## config.mk

```make
export PLATFORM = ihp-sg13g2
export DESIGN_NAME = proc_param
export DESIGN_NICKNAME = d
export VERILOG_FILES = /design/src/rtl/proc_param.sv
export SDC_FILE = /design/constraint.sdc
export NUM_CORES = 1
export LEC_CHECK = 0
export BUFFER_PORTS_ARGS = -buffer_cell sg13g2_buf_2
export CAP_MARGIN = 30
export CORE_ASPECT_RATIO = 0.75
export CORE_UTILIZATION = 27
export CTS_CLUSTER_SIZE = 6
export DETAILED_ROUTE_END_ITERATION = 10
export GPL_ROUTABILITY_DRIVEN = 0
export PLACE_DENSITY = 0.48
export SLEW_MARGIN = 10
export SYNTH_ARGS = -nofsm -noshare
export SYNTH_HDL_FRONTEND = slang
export SYNTH_SLANG_ARGS = --single-unit
```

## constraint.sdc

```tcl
create_clock -name Clock -period 3.7 [get_ports Clock]
set_input_delay 0.185 -clock Clock [delete_from_list [all_inputs] [get_ports Clock]]
set_output_delay 0.185 -clock Clock [all_outputs]
set_load 0.03 [all_outputs]
```

## src/rtl/proc_param.sv

```systemverilog
// proc_param: parametrised multi-cycle bus processor (mv, mvi, add, sub, and, or, mvnz, nop).
// Define PROC_PARAM_FLAGS_EN to add the Carry and Neg flag outputs.
module proc_param #(
    parameter int N     = 9,
    parameter int NREGS = 8
) (
    input  logic         Clock,
    input  logic         Reset,
    input  logic         Run,
    input  logic [N-1:0] DIN,
    output logic         Done,
    output logic [N-1:0] BusWires,
`ifdef PROC_PARAM_FLAGS_EN
    output logic         Carry,
    output logic         Neg,
`endif
    output logic         Zero
);
    localparam int RW = $clog2(NREGS);
    typedef enum logic [1:0] {T0, T1, T2, T3} state_t;
    typedef enum logic [1:0] {S_DIN, S_RY, S_RX, S_G} sel_t;
    state_t state, next;
    sel_t sel;
    logic [N-1:0] r [NREGS];
    logic [N-1:0] a, g, opb, result;
    logic [2:0] op;
    logic [RW-1:0] x, y;
    logic irin, rin, ain, gin, is_alu, is_sub;
    assign is_alu = op[2] ^ op[1];
    assign is_sub = op == 3'b011;
    assign opb = is_sub ? ~BusWires : BusWires;
`ifdef PROC_PARAM_FLAGS_EN
    logic [N:0] sum;
    assign sum = {1'b0, a} + {1'b0, opb} + (N+1)'(is_sub);
`else
    logic [N-1:0] sum;
    assign sum = a + opb + N'(is_sub);
`endif
    assign result = op[2] ? (op[0] ? a | BusWires : a & BusWires) : sum[N-1:0];
    always_ff @(posedge Clock or posedge Reset)
        if (Reset) state <= T0;
        else state <= next;
    always_comb begin
        next = T0;
        case (state)
            T0: next = Run ? T1 : T0;
            T1: next = is_alu ? T2 : T0;
            T2: next = T3;
            default: next = T0;
        endcase
    end
    always_comb begin
        irin = 1'b0;
        rin = 1'b0;
        ain = 1'b0;
        gin = 1'b0;
        Done = 1'b0;
        sel = S_DIN;
        case (state)
            T0: irin = Run;
            T1: begin
                Done = !is_alu;
                ain = is_alu;
                rin = op == 3'b000 || op == 3'b001 || (op == 3'b110 && !Zero);
                sel = is_alu ? S_RX : (op == 3'b000 || op == 3'b110) ? S_RY : S_DIN;
            end
            T2: begin
                sel = S_RY;
                gin = 1'b1;
            end
            default: begin
                sel = S_G;
                rin = 1'b1;
                Done = 1'b1;
            end
        endcase
    end
    always_comb begin
        BusWires = DIN;
        case (sel)
            S_RY: BusWires = r[y];
            S_RX: BusWires = r[x];
            S_G: BusWires = g;
            default: BusWires = DIN;
        endcase
    end
    // Only the opcode and register fields of the instruction are kept.
    always_ff @(posedge Clock or posedge Reset) begin
        if (Reset) begin
            r <= '{default: '0};
            a <= '0;
            g <= '0;
            op <= '0;
            x <= '0;
            y <= '0;
            Zero <= 1'b0;
`ifdef PROC_PARAM_FLAGS_EN
            Carry <= 1'b0;
            Neg <= 1'b0;
`endif
        end else begin
            if (irin) begin
                op <= DIN[N-1:N-3];
                x <= DIN[2*RW-1:RW];
                y <= DIN[RW-1:0];
            end
            if (rin) r[x] <= BusWires;
            if (ain) a <= BusWires;
            if (gin) begin
                g <= result;
                Zero <= result == '0;
`ifdef PROC_PARAM_FLAGS_EN
                Carry <= !op[2] && sum[N];
                Neg <= result[N-1];
`endif
            end
        end
    end
endmodule

```

Yosys cells after proc, flatten, opt, wreduce, memory -nomap -nowiden:

Index checks and enable logic that the tools add are counted.

* bits in registers: 102
* input port bits: 12
* word-level logic and storage cells: 69

* add/subtract/negate cells: 2
* order comparisons: 3
* eq/ne operators: 8
* mux-type cells: 24
* bitwise logic cells: 6
* reductions and logical operators: 11

Operator list (count)
* 72-bit bitwise mux: 1
* 9-bit 2-to-1 mux: 8
* 9-bit binary-select mux with 3-bit select: 2
* 9-bit demux with 3-bit select: 1
* 9-bit case mux with 3 select lines: 1
* 2-bit case mux with 3 select lines: 2
* 9-bit by 1-bit adder with 9-bit output: 1
* 9-bit adder: 1
* 9-bit AND: 1
* 9-bit zero test: 1
* 9-bit inverter: 1
* 9-bit OR: 1
* 4-bit greater-or-equal comparator (second input constant): 2
* 3-bit inverter with 4-bit output: 2
* 2-bit == test (second input constant): 3
* 1-bit 2-to-1 mux: 5
* 2-bit by 1-bit == test with 1-bit output (second input constant): 2
* 4-bit by 1-bit < comparator with 1-bit output (second input constant): 1
* 2-bit 2-to-1 mux: 2
* 1-bit case mux with 2 select lines: 2
* 3-bit by 1-bit == test with 1-bit output (second input constant): 1
* 3-bit by 2-bit == test with 1-bit output (second input constant): 1
* 3-bit == test (second input constant): 1
* 3-bit zero test: 1
* 6 further kinds: 10

Longest topological paths before layout:

Gate-level depths: netlist of the first run.

* word-level depth: 13
* depth in mapped cells: 18
* mapped depth without buffers: 14

Worst setup path before layout of the first run:

No wires, ideal clock.

* kind: register to register
* start point: register x[1]
* end point: register Zero
* setup time: 0.119 ns
* arrival time: 2.291 ns
* data required time: 3.581 ns
* setup slack: 1.290 ns
* stages on the path, launching flop included: 17
* clock period less this slack: 2.410 ns
* cells stage by stage: dfrbpq_1 > buf_4 > buf_4 > mux2_1 > mux4_1 > and3_1 > a221oi_1 > nand3_1 > a21oi_2 > buf_8 > nor3_2 > nor4_2 > xnor2_1 > mux2_1 > a221oi_1 > nor4_2 > a21o_1

* word-level cells in the longest chain between the ends: 11

Ends and longest elaborated chain
* start: declaration: line 27 `logic [RW-1:0] x, y;`
* start signal: assignment: line 104 `x <= DIN[2*RW-1:RW];`
* 3-bit inverter with 4-bit output (not written as such) (*): line 82 `S_RX: BusWires = r[x];`
* 9-bit binary-select mux with 3-bit select (*): line 82
* 9-bit 2-to-1 mux (not written as such) (*) (2 in a row): line 82
* 9-bit case mux with 3 select lines (*): line 80 `case (sel)`
* 9-bit inverter: line 31 `assign opb = is_sub ? ~BusWires : BusWires;`
* 9-bit 2-to-1 mux: line 31
* 9-bit adder: line 37 `assign sum = a + opb + N'(is_sub);`
* 9-bit by 1-bit adder with 9-bit output: line 37
* 9-bit 2-to-1 mux (*): line 39 `assign result = op[2] ? (op[0] ? a | BusWires : a & BusWires) : sum[N-1:0];`
* 9-bit zero test (*): line 111 `Zero <= result == '0;`
* end signal: assignment: line 96 `Zero <= 1'b0;`
* end signal: assignment: line 111
* end: declaration: line 17 `output logic Zero`

Every way passes the cells marked *; elsewhere a longest branch is shown, timed or not. The select of a mux whose other input is x is not followed.
A chain may end at the register's enable or synchronous reset.

Worst setup path in the final report of the first run:

* start point: register y[2]
* end point: register Zero

* word-level cells in the longest chain between the ends: 11

Ends and longest elaborated chain
* start: declaration: line 27
* start signal: assignment: line 105 `y <= DIN[RW-1:0];`
* 3-bit inverter with 4-bit output (not written as such) (*): line 81 `S_RY: BusWires = r[y];`
* 9-bit binary-select mux with 3-bit select (*): line 81
* 9-bit 2-to-1 mux (not written as such) (*) (2 in a row): line 81
* 9-bit case mux with 3 select lines (*): line 80
* 9-bit inverter: line 31
* 9-bit 2-to-1 mux: line 31
* 9-bit adder: line 37
* 9-bit by 1-bit adder with 9-bit output: line 37
* 9-bit 2-to-1 mux (*): line 39
* 9-bit zero test (*): line 111

Marks and branches as above.

==> metrics.txt, run 1 <==
status finished with violations; failing checks max-fanout violations; Crit path largest cell delay 0.29 ns; fmax 299 MHz; hold-fix buffers at CTS 0; RSZ-0062 raised after global routing false; final hold viol count 0; Yosys warning total 1; Clock Latency Late Sink 0.30 ns; GRT Total Usage 6.18%; first-pass GRT wire length 44.0 mm; share of cells above drive strength 1 6.49%; worst min path class in2reg; DRT antenna net count 0; TNS Setup 0 ns; top-level port count 23; largest net degree at the start of global routing 17; Layout Area Growth over Synthesis 7.88%; crit path buf inv count 4; Synth Flop Type dfrbpq_1; Starting Density 27.3%; die area 0.0630 mm2; HP Start DIN[7]; Remaining DRCs 0; DRT Wirelength 28.9 mm; FF-to-FF Start y[2]$_DFFE_PP0P_; routed len/inst 34.7 um; Area after DPL 0.0128 mm2; Slowest-stage cell, CP nor4_1; max-fanout violation count 1; Avg Inst Size Synth 16.4 um2; crit path launch type flip-flop; CP required 3.88 ns; max cap viols 0; clk buf depth 2; Synth cell types 34; drt first-iter violations 215; kind of critical path reg2reg; R2R depth 17; most frequent cells in the layout 104 x nor2_1, 102 x dfrbpq_1, 93 x mux2_1; via count 5,757; CTS Root Cell buf_8; CP max FO 8; CP dominant cell by count buf_1; Design Area, Final 0.0136 mm2; critical path capture point type flip-flop; Die Height 222 um; Final Setup Violations 0; crit path DAT 3.53 ns; Inst Count DP 805; synthesized area 0.0126 mm2; CP cell instances buf_1 > buf_1 > mux2_1 > mux4_1 > o21ai_1 > and3_1 > buf_1 > inv_1 > nor2_1 > nor2_1 > and2_1 > mux2_1 > nor4_1 > and4_1 > nand4_1 > nor4_2 > a21o_1; Die W 284 um; cts repair resizes 0; post-synth top area share 39.8%; hpwl dp 22.8 mm; top cells by area, synth dfrbpq_1 40%, mux2_1 13%, mux4_1 6.7%; Max Slew Vio Count 0; Fill cells 3,070; R2R Path End Zero$_DFFE_PP0P_; clk sinks 102; Nets 836; worst-margin pin slew 0.773 ns; Ant. Diodes 0; period utilization 90.4%; core area 0.0461 mm2; Reg clk slew, reported paths 0.03 ns; relative max-transition margin 69.2%; row cnt 49; commonest non-fill, non-tap cell in the layout nor2_1; register bit count reported by yosys 102; Setup Fix Bufs, Post-CTS 0; internal reg-to-reg setup slack 0.35 ns; hold path depth 2; dominant delay contributor by cell family on the critical path simple AND/OR/NAND/NOR gates; Inserted Clock Buffers 17; Tap Cells 0; Post-Route Skew 0.0126 ns; Syn Inst Count 764; Initial DRT Pass Iterations 4; sink of the worst hold path op[1]$_DFFE_PP0P_; Cell Count, Final, Fillers Out 832; antenna violations before repair 0; sequential fraction of the synthesis area 39.8%; top cell type by total area after synthesis dfrbpq_1; CTS tree done; PortBufs 22; vias in the first global route 6,211; min cycle time layout 3.35 ns; CTS H-tree depth 4; Via density 6.92; grt total ovfl 0; Syn Nets 776
layout make-up:
| class | instances | area (um2) | share of cell area, % |
|---|---|---|---|
| inverter | 25 | 138 | 1.02 |
| timing repair buffer | 112 | 862 | 6.36 |
| multi-input combinational | 566 | 6760 | 49.8 |
| clock inverter | 10 | 54.4 | 0.402 |
| sequential | 102 | 5000 | 36.9 |
| clock buffer | 17 | 749 | 5.53 |
logic make-up after synthesis:
| group | synth area share, % |
|---|---|
| AO/OA/AOI/OAI | 12.4 |
| buffers and inverters | 6.47 |
| AND/OR/NAND/NOR | 19.2 |
| multiplexers | 20.1 |
| XOR/XNOR | 2.08 |
| flip-flops | 39.8 |
worst max-delay path by stage:
stage                     startpoint          endpoint  depth (start not counted)
floorplan           x[1]$_DFFE_PP0P_  Zero$_DFFE_PP0P_                         16
global placement    y[2]$_DFFE_PP0P_  Zero$_DFFE_PP0P_                         14
detailed placement  y[2]$_DFFE_PP0P_  Zero$_DFFE_PP0P_                         17
CTS                 y[2]$_DFFE_PP0P_  Zero$_DFFE_PP0P_                         17
global route        y[2]$_DFFE_PP0P_  Zero$_DFFE_PP0P_                         17
finish              y[2]$_DFFE_PP0P_  Zero$_DFFE_PP0P_                         17
routing by layer:
layer | global-route usage [%] | wire (um)
Metal4 | 0 | 557
Metal5 | 0 | 49
Metal2 | 11.9 | 12200
Metal3 | 12.6 | 16100
metrics by stage:
step | worst slack [ns] | hold slack [ns] | util [%]
after detailed placement | 0.456 | 0.275 | 27.7
final | 0.354 | 0.0908 | 29.4
after global placement | 0.546 | 0.279 | 27.7
after global routing | 0.213 | 0.0471 | 29.4
after floorplan | 1.29 | 0.261 | -
after CTS | 0.454 | 0.0598 | 29.4
worst register-to-register path: cells and delay by family, from the launching register on:
kind,cells,stage delay [ns]
AOI/OAI and AO/OA,2,0.18
buffers and inverters,4,0.90
DFF,1,0.27
muxes,3,0.54
and+or+nand+nor,8,1.36
sequential cells by signal, indices dropped and copies added, names as in the netlist:
signal / count
Zero: 1
a: 9
g: 9
y: 3
x: 3
r: 72
state: 2
op: 3
cell usage after synthesis (all sizes together), types with 4 or more instances:
library cell  number
o21ai             40
and2              22
nor4              13
xnor2             17
a22oi             13
nand3             27
nor2b              6
nor3              28
nor2             104
and3               5
mux2              93
or2                6
a221oi            16
mux4              22
nand2b             9
nand3b             5
inv               25
a21o              11
nand2             45
and4               4
a21oi             73
nand4              5
buf               71
dfrbpq           102
Power of run 1 is left out: the tool's default activity adds up to more than one toggle a clock period on the data nets, which glitch-free logic cannot reach.
==> run 2, diff against run 1 <==
- CORE_MARGIN: not set -> 17
- CORE_UTILIZATION: 27 -> 40
- HOLD_SLACK_MARGIN: not set -> 0.15
- PLACE_DENSITY: 0.48 -> 0.63
==> run 2 against run 1 <==
Against the previous run: the flow still finishes with violations (max-fanout violations); critical path depth shrank 2; core utilization is 15 points higher; die area fell by 29%; setup slack improved by 0.11 ns; via count is 1.8% higher; sequential share of layout area decreased by 0.47 points; count of clock-buffer cells in the layout is the same; global-route usage rose by 1.7 points; fmax rose by 3.3%; first-iteration DRC count grew 13%; routed wire length decreased by 7.5%; critical endpoint unchanged; largest cell class unchanged.
==> metrics.txt, run 2 (synthesized netlist as in run 1, its figures left out) <==
HP Start g[2]$_DFFE_PP0P_; CP required 3.88 ns; DRT antenna net count 0; grt total ovfl 0; Tap Cells 0; CP max FO 8; Reg clk slew, reported paths 0.03 ns; sink of the worst hold path g[2]$_DFFE_PP0P_; Area after DPL 0.0128 mm2; kind of critical path reg2reg; share of cells above drive strength 1 6.16%; routed len/inst 31.7 um; relative max-transition margin 69.2%; Final Setup Violations 0; hpwl dp 21.2 mm; top-level port count 23; Metal4 WL post-DR 677 um; CTS H-tree depth 4; register with the most flip-flops r; status finished with violations; largest net degree at the start of global routing 17; Fill cells 1,833; first-pass GRT wire length 41.2 mm; critical path capture point type flip-flop; Layout Area Growth over Synthesis 9.27%; Remaining DRCs 0; Clock Latency Late Sink 0.29 ns; Initial DRT Pass Iterations 4; Metal3 wire length 14.1 mm; footprint of the multi-input gates 0.00676 mm2; clk buf depth 2; via count 5,859; failing checks max-fanout violations; Reg area 0.00500 mm2; RSZ-0062 raised after global routing false; vias in the first global route 6,065; GRT Total Usage 7.87%; most frequent cells in the layout 104 x nor2_1, 102 x dfrbpq_1, 93 x mux2_1; Post-Route Skew 0.00603 ns; Max Slew Vio Count 0; crit path launch type flip-flop; drt first-iter violations 244; Die W 239 um; CTS Root Cell buf_8; Design Area, Final 0.0137 mm2; row cnt 40; Via density 6.94; cts repair resizes 0; max reg flops 72; R2R depth 15; hold path depth 2; core area 0.0308 mm2; final hold viol count 0; antenna violations before repair 0; Routed Metal2 length 12.0 mm; Nets 848; TNS Setup 0 ns; period utilization 87.5%; fmax 309 MHz; R2R Path End Zero$_DFFE_PP0P_; worst-margin pin slew 0.772 ns; Inserted Clock Buffers 17; Die Height 187 um; max cap viols 0; Ant. Diodes 0; worst min path class reg2reg; max-fanout violation count 1; min cycle time layout 3.24 ns; clk sinks 102; commonest non-fill, non-tap cell in the layout nor2_1; DRT Wirelength 26.8 mm; PortBufs 22; crit path DAT 3.42 ns; CTS tree done; FF-to-FF Start y[2]$_DFFE_PP0P_; biggest regs r x72, a x9, g x9; internal reg-to-reg setup slack 0.46 ns; Starting Density 40.7%; die area 0.0447 mm2
==> run 2: stage by stage <==
step	std cells	util, %	setup slack (ns)	hold WS, ns
2_1_floorplan	764	-	1.29	0.261
3_3_place_gp	807	41.4	0.583	0.273
3_5_place_dp	807	41.4	0.512	0.275
4_1_cts	844	44.5	0.490	0.283
5_1_grt	844	44.5	0.253	0.297
6_report	844	44.5	0.462	0.288
==> run 2: worst max path at each step <==
stage,startpoint,end,slack (ns),depth (start not counted)
after floorplan,x[1]$_DFFE_PP0P_,Zero$_DFFE_PP0P_,1.29,16
after global placement,y[2]$_DFFE_PP0P_,Zero$_DFFE_PP0P_,0.58,14
after detailed placement,y[2]$_DFFE_PP0P_,Zero$_DFFE_PP0P_,0.51,15
after CTS,y[2]$_DFFE_PP0P_,Zero$_DFFE_PP0P_,0.49,15
after global routing,y[2]$_DFFE_PP0P_,Zero$_DFFE_PP0P_,0.25,15
final,y[2]$_DFFE_PP0P_,Zero$_DFFE_PP0P_,0.46,15
==> run 2: routing by layer <==
layer	share of wire, %	global-route usage, %
Metal2	45	16.5
Metal3	53	15.0
Metal4	2.5	0
Metal5	0	0
==> run 2: layout make-up <==
class | instances | share of cell area, %
repair buffers | 124 | 7.55
clock inverters | 10 | 0.396
inverters | 25 | 1.00
clock buffers | 17 | 5.46
multi-input cells | 566 | 49.2
flip-flops and latches | 102 | 36.4
==> run 2: repair_timing <==
item | 4_1_cts | 5_1_grt
hold buffers | 10 | 0
endpoints found under the hold margin | 10 | 0
setup buffers | 0 | 0
==> run 2: worst max-delay path: stages, from the launching register on <==
cell and delay (ns):
dfrbpq_1 0.32, buf_1 0.25, mux2_1 0.21, mux4_1 0.20, o21ai_1 0.06, nand3_1 0.27, xnor2_1 0.19, a21oi_2 0.19
buf_1 0.19, nor3_1 0.08, nor4_2 0.27, xnor2_1 0.15, mux2_1 0.18, a221oi_1 0.29, nor4_2 0.12, a21o_1 0.13
Power of run 2 is left out for the same reason.
==> run 3, diff against run 2 <==
- CORE_ASPECT_RATIO: 0.75 -> not set
==> run 3 against run 2 <==
Against the previous run: the flow still finishes with violations (max-fanout violations); register-to-register slack better by 0.12 ns; core utilization about the same; largest cell class unchanged; global-route usage up 0.36 points; count of clock-buffer cells in the layout unchanged; critical path type unchanged; routed wire length up 0.86%; highest routed layer is now Metal5; setup slack better by 0.12 ns; first-iteration DRC count up 110%.
==> metrics.txt, run 3 (synthesized netlist as in run 1, its figures left out) <==
DRT antenna net count 0; Final Setup Violations 0; Post-Route Skew 0.00458 ns; biggest regs r x72, a x9, g x9; TNS Setup 0 ns; max-fanout violation count 1; Via density 7.18; CTS Root Cell buf_8; R2R depth 13; antenna violations before repair 0; kind of critical path reg2reg; pre-CTS setup slack 0.600 ns; core area 0.0307 mm2; worst-margin pin slew 0.691 ns; Tap Cells 0; largest net degree at the start of global routing 17; Starting Density 40.9%; grt total ovfl 0; hold path depth 3; max reg flops 72; Layout Area Growth over Synthesis 8.92%; period utilization 84.2%; CP max FO 8; max cap viols 0; routed len/inst 32.2 um; vias in the first global route 6,076; most frequent cells in the layout 104 x nor2_1, 102 x dfrbpq_1, 93 x mux2_1; drt first-iter violations 503; Clock Latency Late Sink 0.30 ns; row cnt 46; sink of the worst hold path op[2]$_DFFE_PP0P_; CTS tree done; worst min path class in2reg; internal reg-to-reg setup slack 0.58 ns; PortBufs 22; commonest non-fill, non-tap cell in the layout nor2_1; GRT Total Usage 8.23%; relative max-transition margin 72.4%; critical path capture point type flip-flop; register with the most flip-flops r; RSZ-0062 raised after global routing false; top-level port count 23; DRT Wirelength 27.0 mm; PnR worst setup slack 0.584 ns; crit path launch type flip-flop; final hold viol count 0; share of cells above drive strength 1 6.21%; clk buf depth 2; Remaining DRCs 0; Die Height 211 um; Max Slew Vio Count 0; HP Start Run; fmax 321 MHz; first-pass GRT wire length 42.2 mm; Die W 211 um; Reg clk slew, reported paths 0.03 ns; Initial DRT Pass Iterations 4; CP required 3.88 ns; Nets 842; FF-to-FF Start y[2]$_DFFE_PP0P_; die area 0.0446 mm2; Ant. Diodes 0; status finished with violations; crit path DAT 3.30 ns; R2R Path End Zero$_DFFE_PP0P_; Final Util 44.6%; Inserted Clock Buffers 17; failing checks max-fanout violations; hpwl dp 20.9 mm; clk sinks 102; CTS H-tree depth 4; min cycle time layout 3.12 ns; via count 6,014
-- run 3: cell types whose count changed in the layout (fill, tap and decap cells not counted), sizes merged --
cell and change:
buf -6
-- run 3: how the worst max path moves through the flow --
stage,start,end,slack (ns)
after floorplan,x[1]$_DFFE_PP0P_,Zero$_DFFE_PP0P_,1.29
after global placement,y[2]$_DFFE_PP0P_,Zero$_DFFE_PP0P_,0.69
final,y[2]$_DFFE_PP0P_,Zero$_DFFE_PP0P_,0.58
after CTS,y[2]$_DFFE_PP0P_,Zero$_DFFE_PP0P_,0.57
after global routing,y[2]$_DFFE_PP0P_,Zero$_DFFE_PP0P_,0.32
after detailed placement,y[2]$_DFFE_PP0P_,Zero$_DFFE_PP0P_,0.60
-- run 3: stage by stage --
step           area (um2)  instances  hold slack (ns)
2_1_floorplan       12600        764            0.261
3_3_place_gp        12700        801            0.283
3_5_place_dp        12700        801            0.284
4_1_cts             13700        838            0.198
5_1_grt             13700        838            0.206
6_report            13700        838            0.224
-- run 3: critical path, cell delays in order (launching register included) --
cell and delay, ns:
dfrbpq_1 0.28, buf_1 0.27, mux2_1 0.22, mux4_1 0.20, a221oi_1 0.44, buf_1 0.26, xnor2_1 0.20, nor4_1 0.08
a221oi_1 0.27, nand2_2 0.13, mux2_1 0.15, or4_1 0.23, nor4_2 0.14, a21o_1 0.13
-- run 3: metal layers --
layer   vias up  wire length [um]  global-route usage [%]
Metal1     2949                 -                       -
Metal2     2886             13600                    20.4
Metal3      177             12300                    13.3
Metal4        2              1110                       0
Metal5        -                 9                       0
-- run 3: timing repair --
item | CTS | global route
endpoints found under the setup margin | 0 | 0
setup buffers | 0 | 0
hold buffers | 10 | 0
hold endpoints to repair | 10 | 0
resized for setup | 0 | 0
-- run 3: cell type report --
| type | count | area (um2) |
|---|---|---|
| clock buffers | 17 | 749 |
| clock inverters | 10 | 54.4 |
| fillers | 1828 | 17000 |
| inverters | 25 | 138 |
| multi-input cells | 566 | 6760 |
| flip-flops and latches | 102 | 5000 |
| repair buffers | 118 | 992 |
Power of run 3 is left out for the same reason.
